## config.mk

```make
export PLATFORM = asap7
export DESIGN_NAME = rx_access_correlator
export DESIGN_NICKNAME = d
export VERILOG_FILES = /design/src/rtl/rx_access_correlator_pkg.sv /design/src/rtl/rx_access_correlator_popcount64.sv /design/src/rtl/rx_access_correlator.sv
export SDC_FILE = /design/constraint.sdc
export NUM_CORES = 1
export LEC_CHECK = 0
export BUFFER_PORTS_ARGS = -buffer_cell BUFx4_ASAP7_75t_R
export CORE_ASPECT_RATIO = 0.6
export CORE_MARGIN = 2.5
export CORE_UTILIZATION = 35
export CORNER = WC
export DETAILED_ROUTE_END_ITERATION = 8
export PLACE_DENSITY = 0.51
export SYNTH_ARGS = -nofsm -noshare
export SYNTH_HDL_FRONTEND = slang
export SYNTH_SLANG_ARGS = --single-unit
```

## constraint.sdc

```tcl
# times in ps, capacitances in fF
create_clock -name clk_6M -period 1970 [get_ports clk_6M]
set_input_delay 98.5 -clock clk_6M [delete_from_list [all_inputs] [get_ports clk_6M]]
set_output_delay 98.5 -clock clk_6M [all_outputs]
set_load 0.5 [all_outputs]
```

## src/rtl/rx_access_correlator_pkg.sv

```systemverilog
// Shared definitions for the receive access-code correlator: state encoding,
// sync word / trailer geometry and the expected trailer bit pattern.
package rx_access_correlator_pkg;

   localparam int SW_LEN      = 64;
   localparam int WIN_W_DEF   = 10;
   localparam int TRAILER_LEN = 4;
   localparam int ERR_W       = 7;

   typedef enum logic [1:0] {
      ST_IDLE    = 2'd0,
      ST_SEARCH  = 2'd1,
      ST_TRAILER = 2'd2,
      ST_PASS    = 2'd3
   } state_e;

   // Trailer alternates starting with the complement of the last sync bit.
   function automatic logic trailer_bit(input logic s63, input logic [1:0] idx);
      return idx[0] ? s63 : ~s63;
   endfunction

endpackage

```

## src/rtl/rx_access_correlator_popcount64.sv

```systemverilog
// Combinational 64-bit population count built as a balanced adder tree,
// shared by the access-code correlators.
module popcount64 (
   input  logic [63:0] data_i,
   output logic [6:0]  count_o
);

   logic [1:0] lvl1 [32];
   logic [2:0] lvl2 [16];
   logic [3:0] lvl3 [8];
   logic [4:0] lvl4 [4];
   logic [5:0] lvl5 [2];

   for (genvar i = 0; i < 32; i++) begin : g_lvl1
      assign lvl1[i] = {1'b0, data_i[2*i]} + {1'b0, data_i[2*i+1]};
   end

   for (genvar i = 0; i < 16; i++) begin : g_lvl2
      assign lvl2[i] = {1'b0, lvl1[2*i]} + {1'b0, lvl1[2*i+1]};
   end

   for (genvar i = 0; i < 8; i++) begin : g_lvl3
      assign lvl3[i] = {1'b0, lvl2[2*i]} + {1'b0, lvl2[2*i+1]};
   end

   for (genvar i = 0; i < 4; i++) begin : g_lvl4
      assign lvl4[i] = {1'b0, lvl3[2*i]} + {1'b0, lvl3[2*i+1]};
   end

   for (genvar i = 0; i < 2; i++) begin : g_lvl5
      assign lvl5[i] = {1'b0, lvl4[2*i]} + {1'b0, lvl4[2*i+1]};
   end

   assign count_o = {1'b0, lvl5[0]} + {1'b0, lvl5[1]};

endmodule

```

## src/rtl/rx_access_correlator.sv

```systemverilog
// Receive access-code correlator: hunts for the sync word with error tolerance,
// checks the trailer and then hands an aligned bit stream to the decoders.
module rx_access_correlator
   import rx_access_correlator_pkg::*;
#(
   parameter int WIN_W = WIN_W_DEF
) (
   input  logic              clk_6M,
   input  logic              rstz,
   input  logic              p_1us,
   input  logic              rxbit_raw,
   input  logic              search_en,
   input  logic              rx_end_p,
   input  logic [SW_LEN-1:0] regi_syncword,
   input  logic [ERR_W-1:0]  regi_corr_thresh,
   input  logic [WIN_W-1:0]  regi_win_len,
   input  logic              regi_trailer_chk,
   output logic              sync_found_p,
   output logic              rx_trailer_st_p,
   output logic              rxbit,
   output logic              rxbit_valid,
   output logic [ERR_W-1:0]  corr_errcnt,
   output logic              search_timeout_p,
   output logic              corr_busy
);

   state_e            state_q, state_d;
   logic              search_en_q;

   logic [SW_LEN-1:0] sr_q, sr_d, sr_shift;
   logic [ERR_W-1:0]  fill_q, fill_d;
   logic [WIN_W-1:0]  win_q, win_d, win_next;
   logic [1:0]        tcnt_q, tcnt_d;

   logic              sync_found_q, sync_found_d;
   logic              trailer_st_q, trailer_st_d;
   logic              timeout_q, timeout_d;
   logic              rxbit_q, rxbit_d;
   logic [ERR_W-1:0]  errcnt_q, errcnt_d;

   logic [ERR_W-1:0]  errs;
   logic              fill_full;
   logic              corr_hit;
   logic              win_expired;
   logic              trl_mismatch;
   logic              trl_last;

   // Correlation looks at the window as it will be after this strobe's shift.
   assign sr_shift = {rxbit_raw, sr_q[SW_LEN-1:1]};

   popcount64 u_popcount (
      .data_i  (sr_shift ^ regi_syncword),
      .count_o (errs)
   );

   assign fill_full    = (fill_q >= ERR_W'(SW_LEN - 1));
   assign corr_hit     = p_1us && fill_full && (errs <= regi_corr_thresh);
   assign win_next     = (win_q == {WIN_W{1'b1}}) ? win_q : win_q + 1'b1;
   assign win_expired  = (regi_win_len != '0) && (win_next >= regi_win_len);
   assign trl_mismatch = (rxbit_raw != trailer_bit(regi_syncword[SW_LEN-1], tcnt_q));
   assign trl_last     = (tcnt_q == 2'(TRAILER_LEN - 1));

   always_ff @(posedge clk_6M or posedge rstz) begin
      if (rstz) begin
         state_q     <= ST_IDLE;
         search_en_q <= 1'b0;
      end else begin
         state_q     <= state_d;
         search_en_q <= search_en;
      end
   end

   // Dropping search_en overrides every other transition.
   always_comb begin
      state_d = state_q;
      if (!search_en) begin
         state_d = ST_IDLE;
      end else begin
         case (state_q)
            ST_IDLE: begin
               if (!search_en_q) state_d = ST_SEARCH;
            end
            ST_SEARCH: begin
               if (corr_hit) begin
                  state_d = ST_TRAILER;
               end else if (p_1us && win_expired) begin
                  state_d = ST_IDLE;
               end
            end
            ST_TRAILER: begin
               if (p_1us) begin
                  if (trl_mismatch && regi_trailer_chk) begin
                     state_d = ST_SEARCH;
                  end else if (trl_last) begin
                     state_d = ST_PASS;
                  end
               end
            end
            ST_PASS: begin
               if (rx_end_p) state_d = ST_IDLE;
            end
            default: state_d = ST_IDLE;
         endcase
      end
   end

   always_comb begin
      sr_d         = p_1us ? sr_shift : sr_q;
      fill_d       = fill_q;
      win_d        = win_q;
      tcnt_d       = tcnt_q;
      sync_found_d = 1'b0;
      trailer_st_d = 1'b0;
      timeout_d    = 1'b0;
      errcnt_d     = errcnt_q;
      rxbit_d      = rxbit_q;

      case (state_q)
         ST_IDLE: begin
            fill_d = '0;
            win_d  = '0;
            tcnt_d = '0;
         end
         ST_SEARCH: begin
            if (p_1us) begin
               fill_d = fill_full ? ERR_W'(SW_LEN) : fill_q + 1'b1;
               win_d  = win_next;
               if (corr_hit) begin
                  sync_found_d = 1'b1;
                  errcnt_d     = errs;
                  tcnt_d       = '0;
               end else if (win_expired) begin
                  timeout_d = 1'b1;
               end
            end
         end
         ST_TRAILER: begin
            if (p_1us) begin
               fill_d = fill_full ? ERR_W'(SW_LEN) : fill_q + 1'b1;
               win_d  = win_next;
               if (!(trl_mismatch && regi_trailer_chk)) begin
                  if (trl_last) begin
                     trailer_st_d = 1'b1;
                  end else begin
                     tcnt_d = tcnt_q + 1'b1;
                  end
               end
            end
         end
         ST_PASS: begin
            if (p_1us) rxbit_d = rxbit_raw;
         end
         default: ;
      endcase

      // Aborting the window discards everything visible to the decoders.
      if (!search_en) begin
         sync_found_d = 1'b0;
         trailer_st_d = 1'b0;
         timeout_d    = 1'b0;
         errcnt_d     = '0;
      end
      if (state_d != ST_PASS) rxbit_d = 1'b0;
   end

   always_ff @(posedge clk_6M or posedge rstz) begin
      if (rstz) begin
         sr_q         <= '0;
         fill_q       <= '0;
         win_q        <= '0;
         tcnt_q       <= '0;
         sync_found_q <= 1'b0;
         trailer_st_q <= 1'b0;
         timeout_q    <= 1'b0;
         errcnt_q     <= '0;
         rxbit_q      <= 1'b0;
      end else begin
         sr_q         <= sr_d;
         fill_q       <= fill_d;
         win_q        <= win_d;
         tcnt_q       <= tcnt_d;
         sync_found_q <= sync_found_d;
         trailer_st_q <= trailer_st_d;
         timeout_q    <= timeout_d;
         errcnt_q     <= errcnt_d;
         rxbit_q      <= rxbit_d;
      end
   end

   assign sync_found_p     = sync_found_q;
   assign rx_trailer_st_p  = trailer_st_q;
   assign search_timeout_p = timeout_q;
   assign corr_errcnt      = errcnt_q;
   assign rxbit            = rxbit_q;
   assign rxbit_valid      = (state_q == ST_PASS);
   assign corr_busy        = (state_q != ST_IDLE);

endmodule

```

After elaboration in Yosys (flattened, before gate mapping)
Cells that the tools add are included.

Register bits: 97. Latch bits: 0. Bits in writable memories: 0. ROM bits: 0. Bits of input ports: 88. Output and inout port bits: 13. Memories: 0.

Add/subtract/negate cells: 66. Multipliers: 0. Divide/modulo/power cells: 0. Magnitude comparators: 3. Equal/unequal tests: 16. Shift operators: 0. Muxes and demuxes: 43. Bitwise operators: 2. Reductions and logical operators: 17.

Operators by type and width (number): $add A1 B1 Y2 (32); $xor A64 B64 Y64 (1); $add A2 B2 Y3 (16); $mux W7 (6); $add A3 B3 Y4 (8); $mux W2 (13); $add A4 B4 Y5 (4); $mux W10 (2); $pmux W10 S2 (1); $mux W1 (18); $ne A2 B2 Y1 const B (7); $pmux W7 S2 (1); $add A5 B5 Y6 (2); $add A10 B1 Y10 const B (1); $eq A10 B10 Y1 const B (1); $ge A10 B10 Y1 (1); $reduce_bool A10 Y1 (1); $pmux W2 S4 (1); $reduce_bool A2 Y1 (4); $add A6 B6 Y7 (1); $add A7 B1 Y7 const B (1); $ge A7 B6 Y1 const B (1); $le A7 B7 Y1 (1); $eq A2 B2 Y1 const B (3); 13 further kinds (20).

Depth between registers and ports, before layout
Gate-level depths: netlist of run 1.

Depth after elaboration: 15. Mapped depth: 32. Mapped depth without buffers: 30.

Modules after synthesis
From an unflattened synthesis of run 1, not the netlist that was laid out.

Cell total of the unflattened synthesis: 762. Area total of the unflattened synthesis: 107.732 µm².

Modules (own cells, without submodules): rx_access_correlator (instances 1, cells each 540, area each 84.608 µm²); popcount64 (instances 1, cells each 222, area each 23.124 µm²).

Least setup slack after synthesis of run 1
OpenSTA, ideal clock, no wires.

Path kind: reg-to-reg. From: reg sr_q[8]. To: reg errcnt_q[4], in the netlist corr_errcnt[4]. Library setup time: 33.0 ps. Arrival: 1677.5 ps. Required time: 1937.0 ps. Path slack: 259.5 ps. Stages on the path, launching flop included: 31. Buffers on the path: 2. Period minus slack after synthesis: 1710.5 ps. Cells stage by stage: DFFASRHQNx1 -> XOR2x2 -> FAx1 -> FAx1 -> INVx1 -> FAx1 -> INVx1 -> FAx1 -> INVx1 -> FAx1 -> INVx1 -> FAx1 -> INVx1 -> FAx1 -> INVx1 -> FAx1 -> INVx1 -> AND2x2 -> FAx1 -> OR4x1 -> OA211x2 -> AO22x1 -> MAJx2 -> AO31x2 -> AND5x1 -> OR4x1 -> AND4x2 -> BUFx6f -> NAND3x1 -> OA211x2 -> BUFx3.

Longest elaborated chain between the ends: 11. Elaborated cells on any way between the ends: 15. Those cells by class: 6 x add/sub; 1 x order compare; 1 x eq/ne; 4 x mux; 1 x bitwise; 2 x reduce/logical.

RTL lines: start, declared (line rx_access_correlator.sv:30) `logic [SW_LEN-1:0] sr_q, sr_d, sr_shift;`; start signal, assigned (line rx_access_correlator.sv:178) `sr_q <= sr_d;`; $xor A64 B64 Y64 (*) (line rx_access_correlator.sv:52) `.data_i (sr_shift ^ regi_syncword),`; $add A1 B1 Y2 (*) (line rx_access_correlator_popcount64.sv:15) `assign lvl1[i] = {1'b0, data_i[2*i]} + {1'b0, data_i[2*i+1]};`; $add A2 B2 Y3 (*) (line rx_access_correlator_popcount64.sv:19) `assign lvl2[i] = {1'b0, lvl1[2*i]} + {1'b0, lvl1[2*i+1]};`; $add A3 B3 Y4 (*) (line rx_access_correlator_popcount64.sv:23) `assign lvl3[i] = {1'b0, lvl2[2*i]} + {1'b0, lvl2[2*i+1]};`; $add A4 B4 Y5 (*) (line rx_access_correlator_popcount64.sv:27) `assign lvl4[i] = {1'b0, lvl3[2*i]} + {1'b0, lvl3[2*i+1]};`; $add A5 B5 Y6 (*) (line rx_access_correlator_popcount64.sv:31) `assign lvl5[i] = {1'b0, lvl4[2*i]} + {1'b0, lvl4[2*i+1]};`; $add A6 B6 Y7 (*) (line rx_access_correlator_popcount64.sv:34) `assign count_o = {1'b0, lvl5[0]} + {1'b0, lvl5[1]};`; $le A7 B7 Y1 / $mux W7 (equally long branches) (line rx_access_correlator.sv:57, rx_access_correlator.sv:128); $logic_and A1 B1 Y1 / $mux W7 (equally long branches) (line rx_access_correlator.sv:57, rx_access_correlator.sv:125); $ne A2 B1 Y1 (no line) / $mux W7 (equally long branches); $reduce_and A3 Y1 (no line) / $mux W7 (equally long branches); end signal, assigned (line rx_access_correlator.sv:185) `errcnt_q <= errcnt_d;`; end, declared (line rx_access_correlator.sv:39) `logic [ERR_W-1:0] errcnt_q, errcnt_d;`.

Every way passes the cells marked *; elsewhere a longest branch is shown, timed or not. The select of a mux whose other input is x is not followed. A chain may end at the register's enable or synchronous reset.

Worst setup path in the final report of run 1
From: reg sr_q[6]. To: reg errcnt_q[4], in the netlist corr_errcnt[4].

Same word-level chain as after synthesis.

==> results.json, run 1 <==
{
  "r2r_start": "sr_q[6]",
  "dr.first_iter.drc_count": 164,
  "cts_setup_buffers": 0,
  "antennaDiodeCount": 0,
  "cpMostUsedCell": "FAx1",
  "synthAdderAreaFrac_pct": 10.9,
  "cts_tree": "built",
  "nFillCells": 1501,
  "synth_common_cells": "INVx1, DFFASRHQNx1, XNOR2x2, AND2x2, AOI21x1",
  "die_h_um": 18.4,
  "synth_most_common_cell": "INVx1",
  "ys_ff_latch": 96,
  "wl_per_cell_um": 2.32,
  "dr.pass1.iters": 4,
  "crit_path_max_incr_delay_ps": 153,
  "initial_core_util_pct": 36.3,
  "slowest_stage": "FAx1",
  "grt_usage_pct": 5.72,
  "period_needed_ps": 1849,
  "io_pins": 101,
  "drcViolationCount": 0,
  "synthArstFlopShare_pct": 100,
  "area_growth_pct": 16.4,
  "maxSlewViolCount": 0,
  "utilization_pct": 42.3,
  "clk_latency_ps": 84,
  "synth-compound-area-share_pct": 17.7,
  "grt_first_pass_wirelength_um": 3580,
  "cts_made_buffers": 9,
  "place_inst": 990,
  "instances_no_fill": 1005,
  "synth_area_leaders": "DFFASRHQNx1, XNOR2x2, FAx1",
  "path_clk_slew_ps": 29,
  "syn-cell-area_um2": 105,
  "fmax_mhz": 541,
  "hp-class": "input port to flip-flop",
  "crit_start": "sr_q[6]",
  "die_width_um": 27.3,
  "avgViaCountPerCell": 6.74,
  "cts_resized": 0,
  "cts_root_buffer": "BUFx8",
  "cts_sinks": 96,
  "finalHoldViolations": 0,
  "maxCapViolCount": 0,
  "relSlewSlack_pct": 21.7,
  "hpwl_um": 1880,
  "multi_input_area_um2": 60.4,
  "vias": 6775,
  "cts_buffer_depth": 2,
  "rows": 48,
  "hold_start": "search_en",
  "status": "completed",
  "ys_types": 40,
  "synth-simple-area-share_pct": 16.0,
  "seq_area_frac_synth_pct": 34.7,
  "finalCritPeriodShare_pct": 93.9,
  "yosysTopAreaCell": "DFFASRHQNx1",
  "cts_hold_buffers": 0,
  "die-area_um2": 503,
  "tns_ps": 0,
  "synthXorXnorAreaFrac_pct": 13.0,
  "totalWireLength_um": 2340,
  "worstSetupEndpointType": "flip-flop",
  "cp_max_fo": 16,
  "netlist_instances": 728,
  "layout-drive-gt1-share_pct": 38.6,
  "required_ps": 2022,
  "gr-total-overflow": 0,
  "path_class": "flip-flop to flip-flop",
  "ant_nets": 0,
  "rsz0062_at_grt": "false",
  "io_buffers": 100,
  "whs_ps": 42.9,
  "fin_skew_ps": 7.20,
  "tightest_slew_ps": 251,
  "coreArea_um2": 288,
  "ys.flop_type": "DFFASRHQNx1",
  "cp.arrival_ps": 1901,
  "gp_congestion": 0.541,
  "grt_pass1_vias": 6062,
  "grt_max_degree": 73,
  "fin_nets": 1045,
  "ys_warn_count": 1,
  "worstSetupStartpointType": "flip-flop",
  "setup_viol_count_final": 0,
  "cts_max_level": 3,
  "yosys.area.top_type_share_pct": 34.7,
  "avgSynthCellArea_um2": 0.144,
  "regArea_um2": 36.4,
  "synth_comb_area_leader": "compound AO/OA/AOI/OAI gates"
}
-- cell type report --
class | count | share of cell area (%)
clock buffers | 12 | 1.77
clock inverters | 3 | 0.227
inverters | 121 | 4.41
multi-input cells | 479 | 49.5
flip-flops and latches | 96 | 29.8
well taps | 96 | 2.30
tie cells | 96 | 3.44
repair buffers | 102 | 8.50
-- kinds of logic (layout without fill, tap and decap cells) --
logic type | Yosys count | in the layout
AND/OR/NAND/NOR | 184 | 184
AO/OA/AOI/OAI | 152 | 152
buffers and inverters | 152 | 238
flip-flops | 96 | 96
XOR/XNOR | 85 | 85
adder cells (fa/ha/maj) | 58 | 58
other | 1 | 96
-- worst paths after layout --
| kind | end | slack [ps] | cells past startpoint |
|---|---|---|---|
| worst max-delay path | corr_errcnt[4] | 121 | 28 |
| worst min-delay path | search_en_q | 43 | 1 |
| worst max register to register | corr_errcnt[4] | 121 | 28 |
| worst min register to register | fill_q[5] | 86 | 1 |
| max in group asynchronous | sr_q[27] | 1684 | 3 |
| min in group asynchronous | corr_errcnt[5] | 66 | 2 |
-- stage by stage --
step	cell area (µm²)	setup slack [ps]
after detailed placement	119	92.2
after CTS	122	110
after global placement	119	118
after global routing	122	22.8
after floorplan	109	260
final	122	121
-- state kept, by name, summed over array words and instances (netlist names) --
name / cells
search_timeout_p: 1
fill_q: 7
sync_found_p: 1
rxbit: 1
corr_errcnt: 7
tcnt_q: 2
search_en_q: 1
sr_q: 63
state_q: 2
rx_trailer_st_p: 1
win_q: 10
-- routing by layer --
| layer | share of wire (%) | wire [µm] | GRT usage [%] | vias to the layer above |
|---|---|---|---|---|
| M5 | 5.7 | 133 | 2.21 | 0 |
| M2 | 44 | 1030 | 14.6 | 3861 |
| M6 | 0 | 0 | 0 | 0 |
| M7 | 0 | 0 | 0 | - |
| M1 | - | - | - | 2484 |
| M3 | 40 | 930 | 8.75 | 348 |
| M4 | 10 | 245 | 2.95 | 82 |
-- critical path, delay by kind of cell (launching register included) --
kind | cells | cell delay (ps)
simple gates | 6 | 321
compound gates | 4 | 180
buf+inv | 7 | 235
xor+xnor | 1 | 57
flops | 1 | 110
fa+ha+maj | 10 | 911
-- layout by cell type (no fill, tap or decap), types with 7 or more instances in the layout --
cell type,count
AND2x2,77
AND3x1,15
AND4x1,7
AO21x1,20
AOI21x1,64
BUFx4,100
BUFx8,10
DFFASRHQNx1,96
FAx1,52
INVx1,119
NAND2x1,23
NOR2x1,7
OA211x2,17
OA21x2,14
OR2x2,19
OR3x1,17
OR4x1,11
TIEHIx1,96
XNOR2x2,78
XOR2x2,7
Power of run 1 is left out: the tool's default activity adds up to more than one toggle a clock period on the data nets, which glitch-free logic cannot reach.
==> run 2: changes to the inputs <==
--- a/config.mk
+++ b/config.mk
@@ -11,7 +11,6 @@
 export CORE_UTILIZATION = 35
 export CORNER = WC
 export DETAILED_ROUTE_END_ITERATION = 8
-export PLACE_DENSITY = 0.51
 export SYNTH_ARGS = -nofsm -noshare
 export SYNTH_HDL_FRONTEND = slang
 export SYNTH_SLANG_ARGS = --single-unit
==> run 2 against run 1 <==
  * Cell count grew 0.20%
  * Die area is the same
  * Non-clock buffer count grew 1
  * Hold slack lost 1.0 ps
  * Core utilization shrank 0.056 points
  * Register-to-register slack gained 19 ps
  * Sequential share of layout area is essentially flat
  * Via count grew 1.4%
  * Critical path type unchanged
  * Highest routed layer unchanged
==> results.json, run 2 (synthesis gave the netlist of run 1 again) <==
{
  "design_area_um2": 122,
  "io_buffers": 100,
  "setup_viol_count_final": 0,
  "worstSetupEndpointType": "flip-flop",
  "fmax_mhz": 546,
  "period_needed_ps": 1830,
  "hp-class": "input port to flip-flop",
  "cts_hold_buffers": 0,
  "vias": 6871,
  "die-area_um2": 503,
  "cts_buffer_depth": 2,
  "path_class": "flip-flop to flip-flop",
  "top_regs": "sr_q: 63 flops, win_q: 10 flops",
  "path_clk_slew_ps": 28,
  "whs_ps": 41.8,
  "maxCapViolCount": 0,
  "crit_path_max_incr_delay_ps": 154,
  "cp_max_fo": 16,
  "tns_ps": 0,
  "totalWireLength_um": 2280,
  "dr.first_iter.drc_count": 147,
  "cts_made_buffers": 9,
  "cts_setup_buffers": 0,
  "avgViaCountPerCell": 6.82,
  "gr-total-overflow": 0,
  "tightest_slew_ps": 278,
  "relSlewSlack_pct": 13.0,
  "rsz0062_at_grt": "false",
  "grt_max_degree": 73,
  "finalHoldViolations": 0,
  "status": "completed",
  "worst_slack_ps": 140,
  "required_ps": 2024,
  "fin_skew_ps": 4.70,
  "dr.pass1.iters": 4,
  "cts_tree": "built",
  "gp_congestion": 0.544,
  "worstSetupStartpointType": "flip-flop",
  "maxSlewViolCount": 0,
  "cp.arrival_ps": 1884,
  "die_width_um": 27.3,
  "layout-drive-gt1-share_pct": 38.7,
  "cts_root_buffer": "BUFx8",
  "rows": 48,
  "grt_pass1_vias": 6309,
  "cts_resized": 0,
  "pre_cts_slack_ps": 112,
  "nFillCells": 1417,
  "hold_start": "search_en",
  "grt_usage_pct": 5.67,
  "ant_nets": 0,
  "finalCritPeriodShare_pct": 92.9,
  "hpwl_um": 1850,
  "largest_reg_flops": 63,
  "antennaDiodeCount": 0,
  "die_h_um": 18.4,
  "drcViolationCount": 0,
  "clk_latency_ps": 82,
  "mostFrequentLayoutCell": "INVx1",
  "regMostFlops": "sr_q",
  "final_cell_mix": "INVx1, BUFx4, DFFASRHQNx1, TIEHIx1, XNOR2x2",
  "slowest_stage": "FAx1",
  "initial_core_util_pct": 36.3,
  "fin_nets": 1046,
  "r2r_start": "sr_q[2]",
  "coreArea_um2": 288,
  "placed_area_um2": 120,
  "cpMostUsedCell": "FAx1",
  "grt_first_pass_wirelength_um": 3580,
  "cts_sinks": 96,
  "io_pins": 101,
  "wl_per_cell_um": 2.26,
  "cts_max_level": 3,
  "crit_start": "sr_q[2]",
  "area_growth_pct": 16.2
}
run 2: cell types whose count changed in the layout (fill, tap and decap cells not counted):
| cell | change |
|---|---|
| BUFx10 | -2 |
| INVx3 | +3 |
| BUFx2 | +2 |
| INVx6 | -1 |
run 2: cell type report:
type	count	area, µm²	share of cell area, %
sequential	96	36.4	29.9
inverter	121	5.38	4.42
multi-input combinational	479	60.4	49.6
clock buffer	11	1.82	1.50
tie	96	4.20	3.45
timing repair buffer	103	10.4	8.57
clock inverter	5	0.379	0.311
tap	96	2.80	2.30
run 2: metal layers:
| metal | GRT usage (%) | wire [µm] | vias to the layer above |
|---|---|---|---|
| M7 | 0 | 0 | - |
| M6 | 0 | 0 | 0 |
| M5 | 2.12 | 122 | 0 |
| M4 | 2.96 | 246 | 76 |
| M3 | 8.94 | 917 | 387 |
| M2 | 14.2 | 991 | 3920 |
| M1 | - | - | 2488 |
run 2: worst paths after layout:
path | end | slack [ps] | cells after the start
worst max-delay path | corr_errcnt[4] | 140 | 26
worst min-delay path | search_en_q | 42 | 1
worst max register to register | corr_errcnt[4] | 140 | 26
worst min register to register | fill_q[5] | 84 | 1
max in group asynchronous | corr_errcnt[0] | 1678 | 3
min in group asynchronous | sr_q[46] | 72 | 2
run 2: per-stage QoR:
| stage | instances | util, % |
|---|---|---|
| finish | 1007 | 42.2 |
| global route | 1007 | 42.2 |
| detailed placement | 991 | 41.5 |
| CTS | 1007 | 42.2 |
| global placement | 991 | 41.5 |
| floorplan | 823 | - |
run 2: critical path: cells and delay by family, from the launching register on:
family,cells,cell delay [ps]
xor gates and xnor gates,1,68
adders and majority gates,10,970
DFF,1,101
and+or+nand+nor,5,279
buffers and inverters,6,200
AOI/OAI and AO/OA,4,179
Power of run 2 is left out for the same reason.
==> run 3: changes to the inputs <==
--- a/config.mk
+++ b/config.mk
@@ -11,6 +11,7 @@
 export CORE_UTILIZATION = 35
 export CORNER = WC
 export DETAILED_ROUTE_END_ITERATION = 8
+export PLACE_DENSITY = 0.62
 export SYNTH_ARGS = -nofsm -noshare
 export SYNTH_HDL_FRONTEND = slang
 export SYNTH_SLANG_ARGS = --single-unit
==> run 3 against run 2 <==
  * Register-to-register slack gained 7 ps
  * Routed wire length fell by 1.2%
  * Hold slack lost 1.1 ps
  * Core utilization increased by 0.096 points
  * Critical path type unchanged
  * Flip-flop and latch count unchanged
  * Global-route usage down 0.14 points
  * Clock skew up 1.1 ps
  * Via count fell by 1.4%
  * Cell count unchanged
  * Sequential share of layout area shrank 0.068 points
==> results.json, run 3 (synthesis gave the netlist of run 1 again) <==
{
  "status": "completed",
  "cp.arrival_ps": 1876,
  "worstReg2RegEnd": "corr_errcnt[4]",
  "cp_max_fo": 16,
  "regMostFlops": "sr_q",
  "die_h_um": 18.4,
  "vias": 6776,
  "rr_worst_depth": 26,
  "worstSetupEndpointType": "flip-flop",
  "tightest_slew_ps": 256,
  "crit_end": "corr_errcnt[4]",
  "crit_start": "sr_q[2]",
  "initial_core_util_pct": 36.3,
  "grt_first_pass_wirelength_um": 3470,
  "holdPathStages": 1,
  "fin_skew_ps": 5.81,
  "hp-class": "input port to flip-flop",
  "hpwl_um": 1830,
  "path_clk_slew_ps": 29,
  "clk_latency_ps": 83,
  "wl_per_cell_um": 2.23,
  "gr-total-overflow": 0,
  "cts_resized": 0,
  "grt_pass1_vias": 6174,
  "r2r_start": "sr_q[2]",
  "totalWireLength_um": 2250,
  "tns_ps": 0,
  "layout-drive-gt1-share_pct": 38.7,
  "mostFrequentLayoutCell": "INVx1",
  "grt_usage_pct": 5.53,
  "r2r_slack_ps": 147,
  "maxSlewViolCount": 0,
  "cts_setup_buffers": 0,
  "coreArea_um2": 288,
  "finalCritPeriodShare_pct": 92.5,
  "whs_ps": 40.8,
  "rsz0062_at_grt": "false",
  "worstSetupStartpointType": "flip-flop",
  "io_buffers": 100,
  "io_pins": 101,
  "maxCapViolCount": 0,
  "relSlewSlack_pct": 20.1,
  "required_ps": 2023,
  "rows": 48,
  "design_area_um2": 122,
  "cts_sinks": 96,
  "period_needed_ps": 1823,
  "area_growth_pct": 16.5,
  "ant_nets": 0,
  "antennaDiodeCount": 0,
  "cts_made_buffers": 9,
  "top_regs": "sr_q: 63 flops, win_q: 10 flops",
  "path_class": "flip-flop to flip-flop",
  "drcViolationCount": 0,
  "wl_m4_um": 245,
  "placed_area_um2": 120,
  "die-area_um2": 503,
  "cts_buffer_depth": 2,
  "dr.first_iter.drc_count": 171,
  "fin_nets": 1046,
  "m2Wirelength_um": 959,
  "finalHoldViolations": 0,
  "m3_length_um": 911,
  "die_width_um": 27.3,
  "setup_viol_count_final": 0,
  "gp_congestion": 0.544,
  "final_cell_mix": "INVx1, BUFx4, DFFASRHQNx1, TIEHIx1, XNOR2x2",
  "avgViaCountPerCell": 6.73,
  "dr.pass1.iters": 4,
  "grt_max_degree": 73,
  "cts_root_buffer": "BUFx8",
  "cts_max_level": 3,
  "largest_reg_flops": 63,
  "cts_tree": "built",
  "fmax_mhz": 549,
  "cts_hold_buffers": 0
}
-- run 3: per-layer routing --
layer	share of wire [%]	up-vias	track usage [%]
M7	0	-	0
M6	0	0	0
M5	5.9	0	2.44
M4	11	80	2.47
M3	40	342	8.85
M2	43	3866	13.7
M1	-	2488	-
-- run 3: final cells by class --
| class | instances | area, µm² |
|---|---|---|
| clock buffer | 13 | 2.23 |
| clock inverter | 3 | 0.262 |
| fill | 1455 | 166 |
| inverter | 121 | 5.38 |
| multi-input combinational | 479 | 60.4 |
| sequential | 96 | 36.4 |
| tap | 96 | 2.80 |
| tie | 96 | 4.20 |
| timing repair buffer | 103 | 10.4 |
-- run 3: critical path, stage by stage, from the launching register on --
cell and delay, ps:
DFFASRHQNx1 103, XNOR2x2 68, FAx1 115, INVx1 36, FAx1 58, FAx1 152, FAx1 151, INVx1 30
FAx1 62, INVx1 30, FAx1 64, INVx1 29, FAx1 58, INVx1 30, FAx1 126, INVx1 43
FAx1 130, OR4x1 73, OA211x2 57, AO22x1 43, MAJx2 44, AO31x2 36, AND5x1 33, OR4x1 64
AND4x2 67, NAND3x1 41, OA211x2 44
-- run 3: worst min path at each step --
stage                        to      start  slack (ps)
floorplan           search_en_q  search_en          80
global placement      fill_q[5]  fill_q[5]          84
detailed placement    fill_q[5]  fill_q[5]          85
CTS                 search_en_q  search_en          37
global route        search_en_q  search_en          35
finish              search_en_q  search_en          41
-- run 3: per-stage QoR --
step           utilization, %  cells  setup WS, ps
3_3_place_gp             41.5    991           142
4_1_cts                  42.3   1007           140
3_5_place_dp             41.5    991           123
2_1_floorplan               -    823           260
5_1_grt                  42.3   1007          40.7
6_report                 42.3   1007           147
Power of run 3 is left out for the same reason.
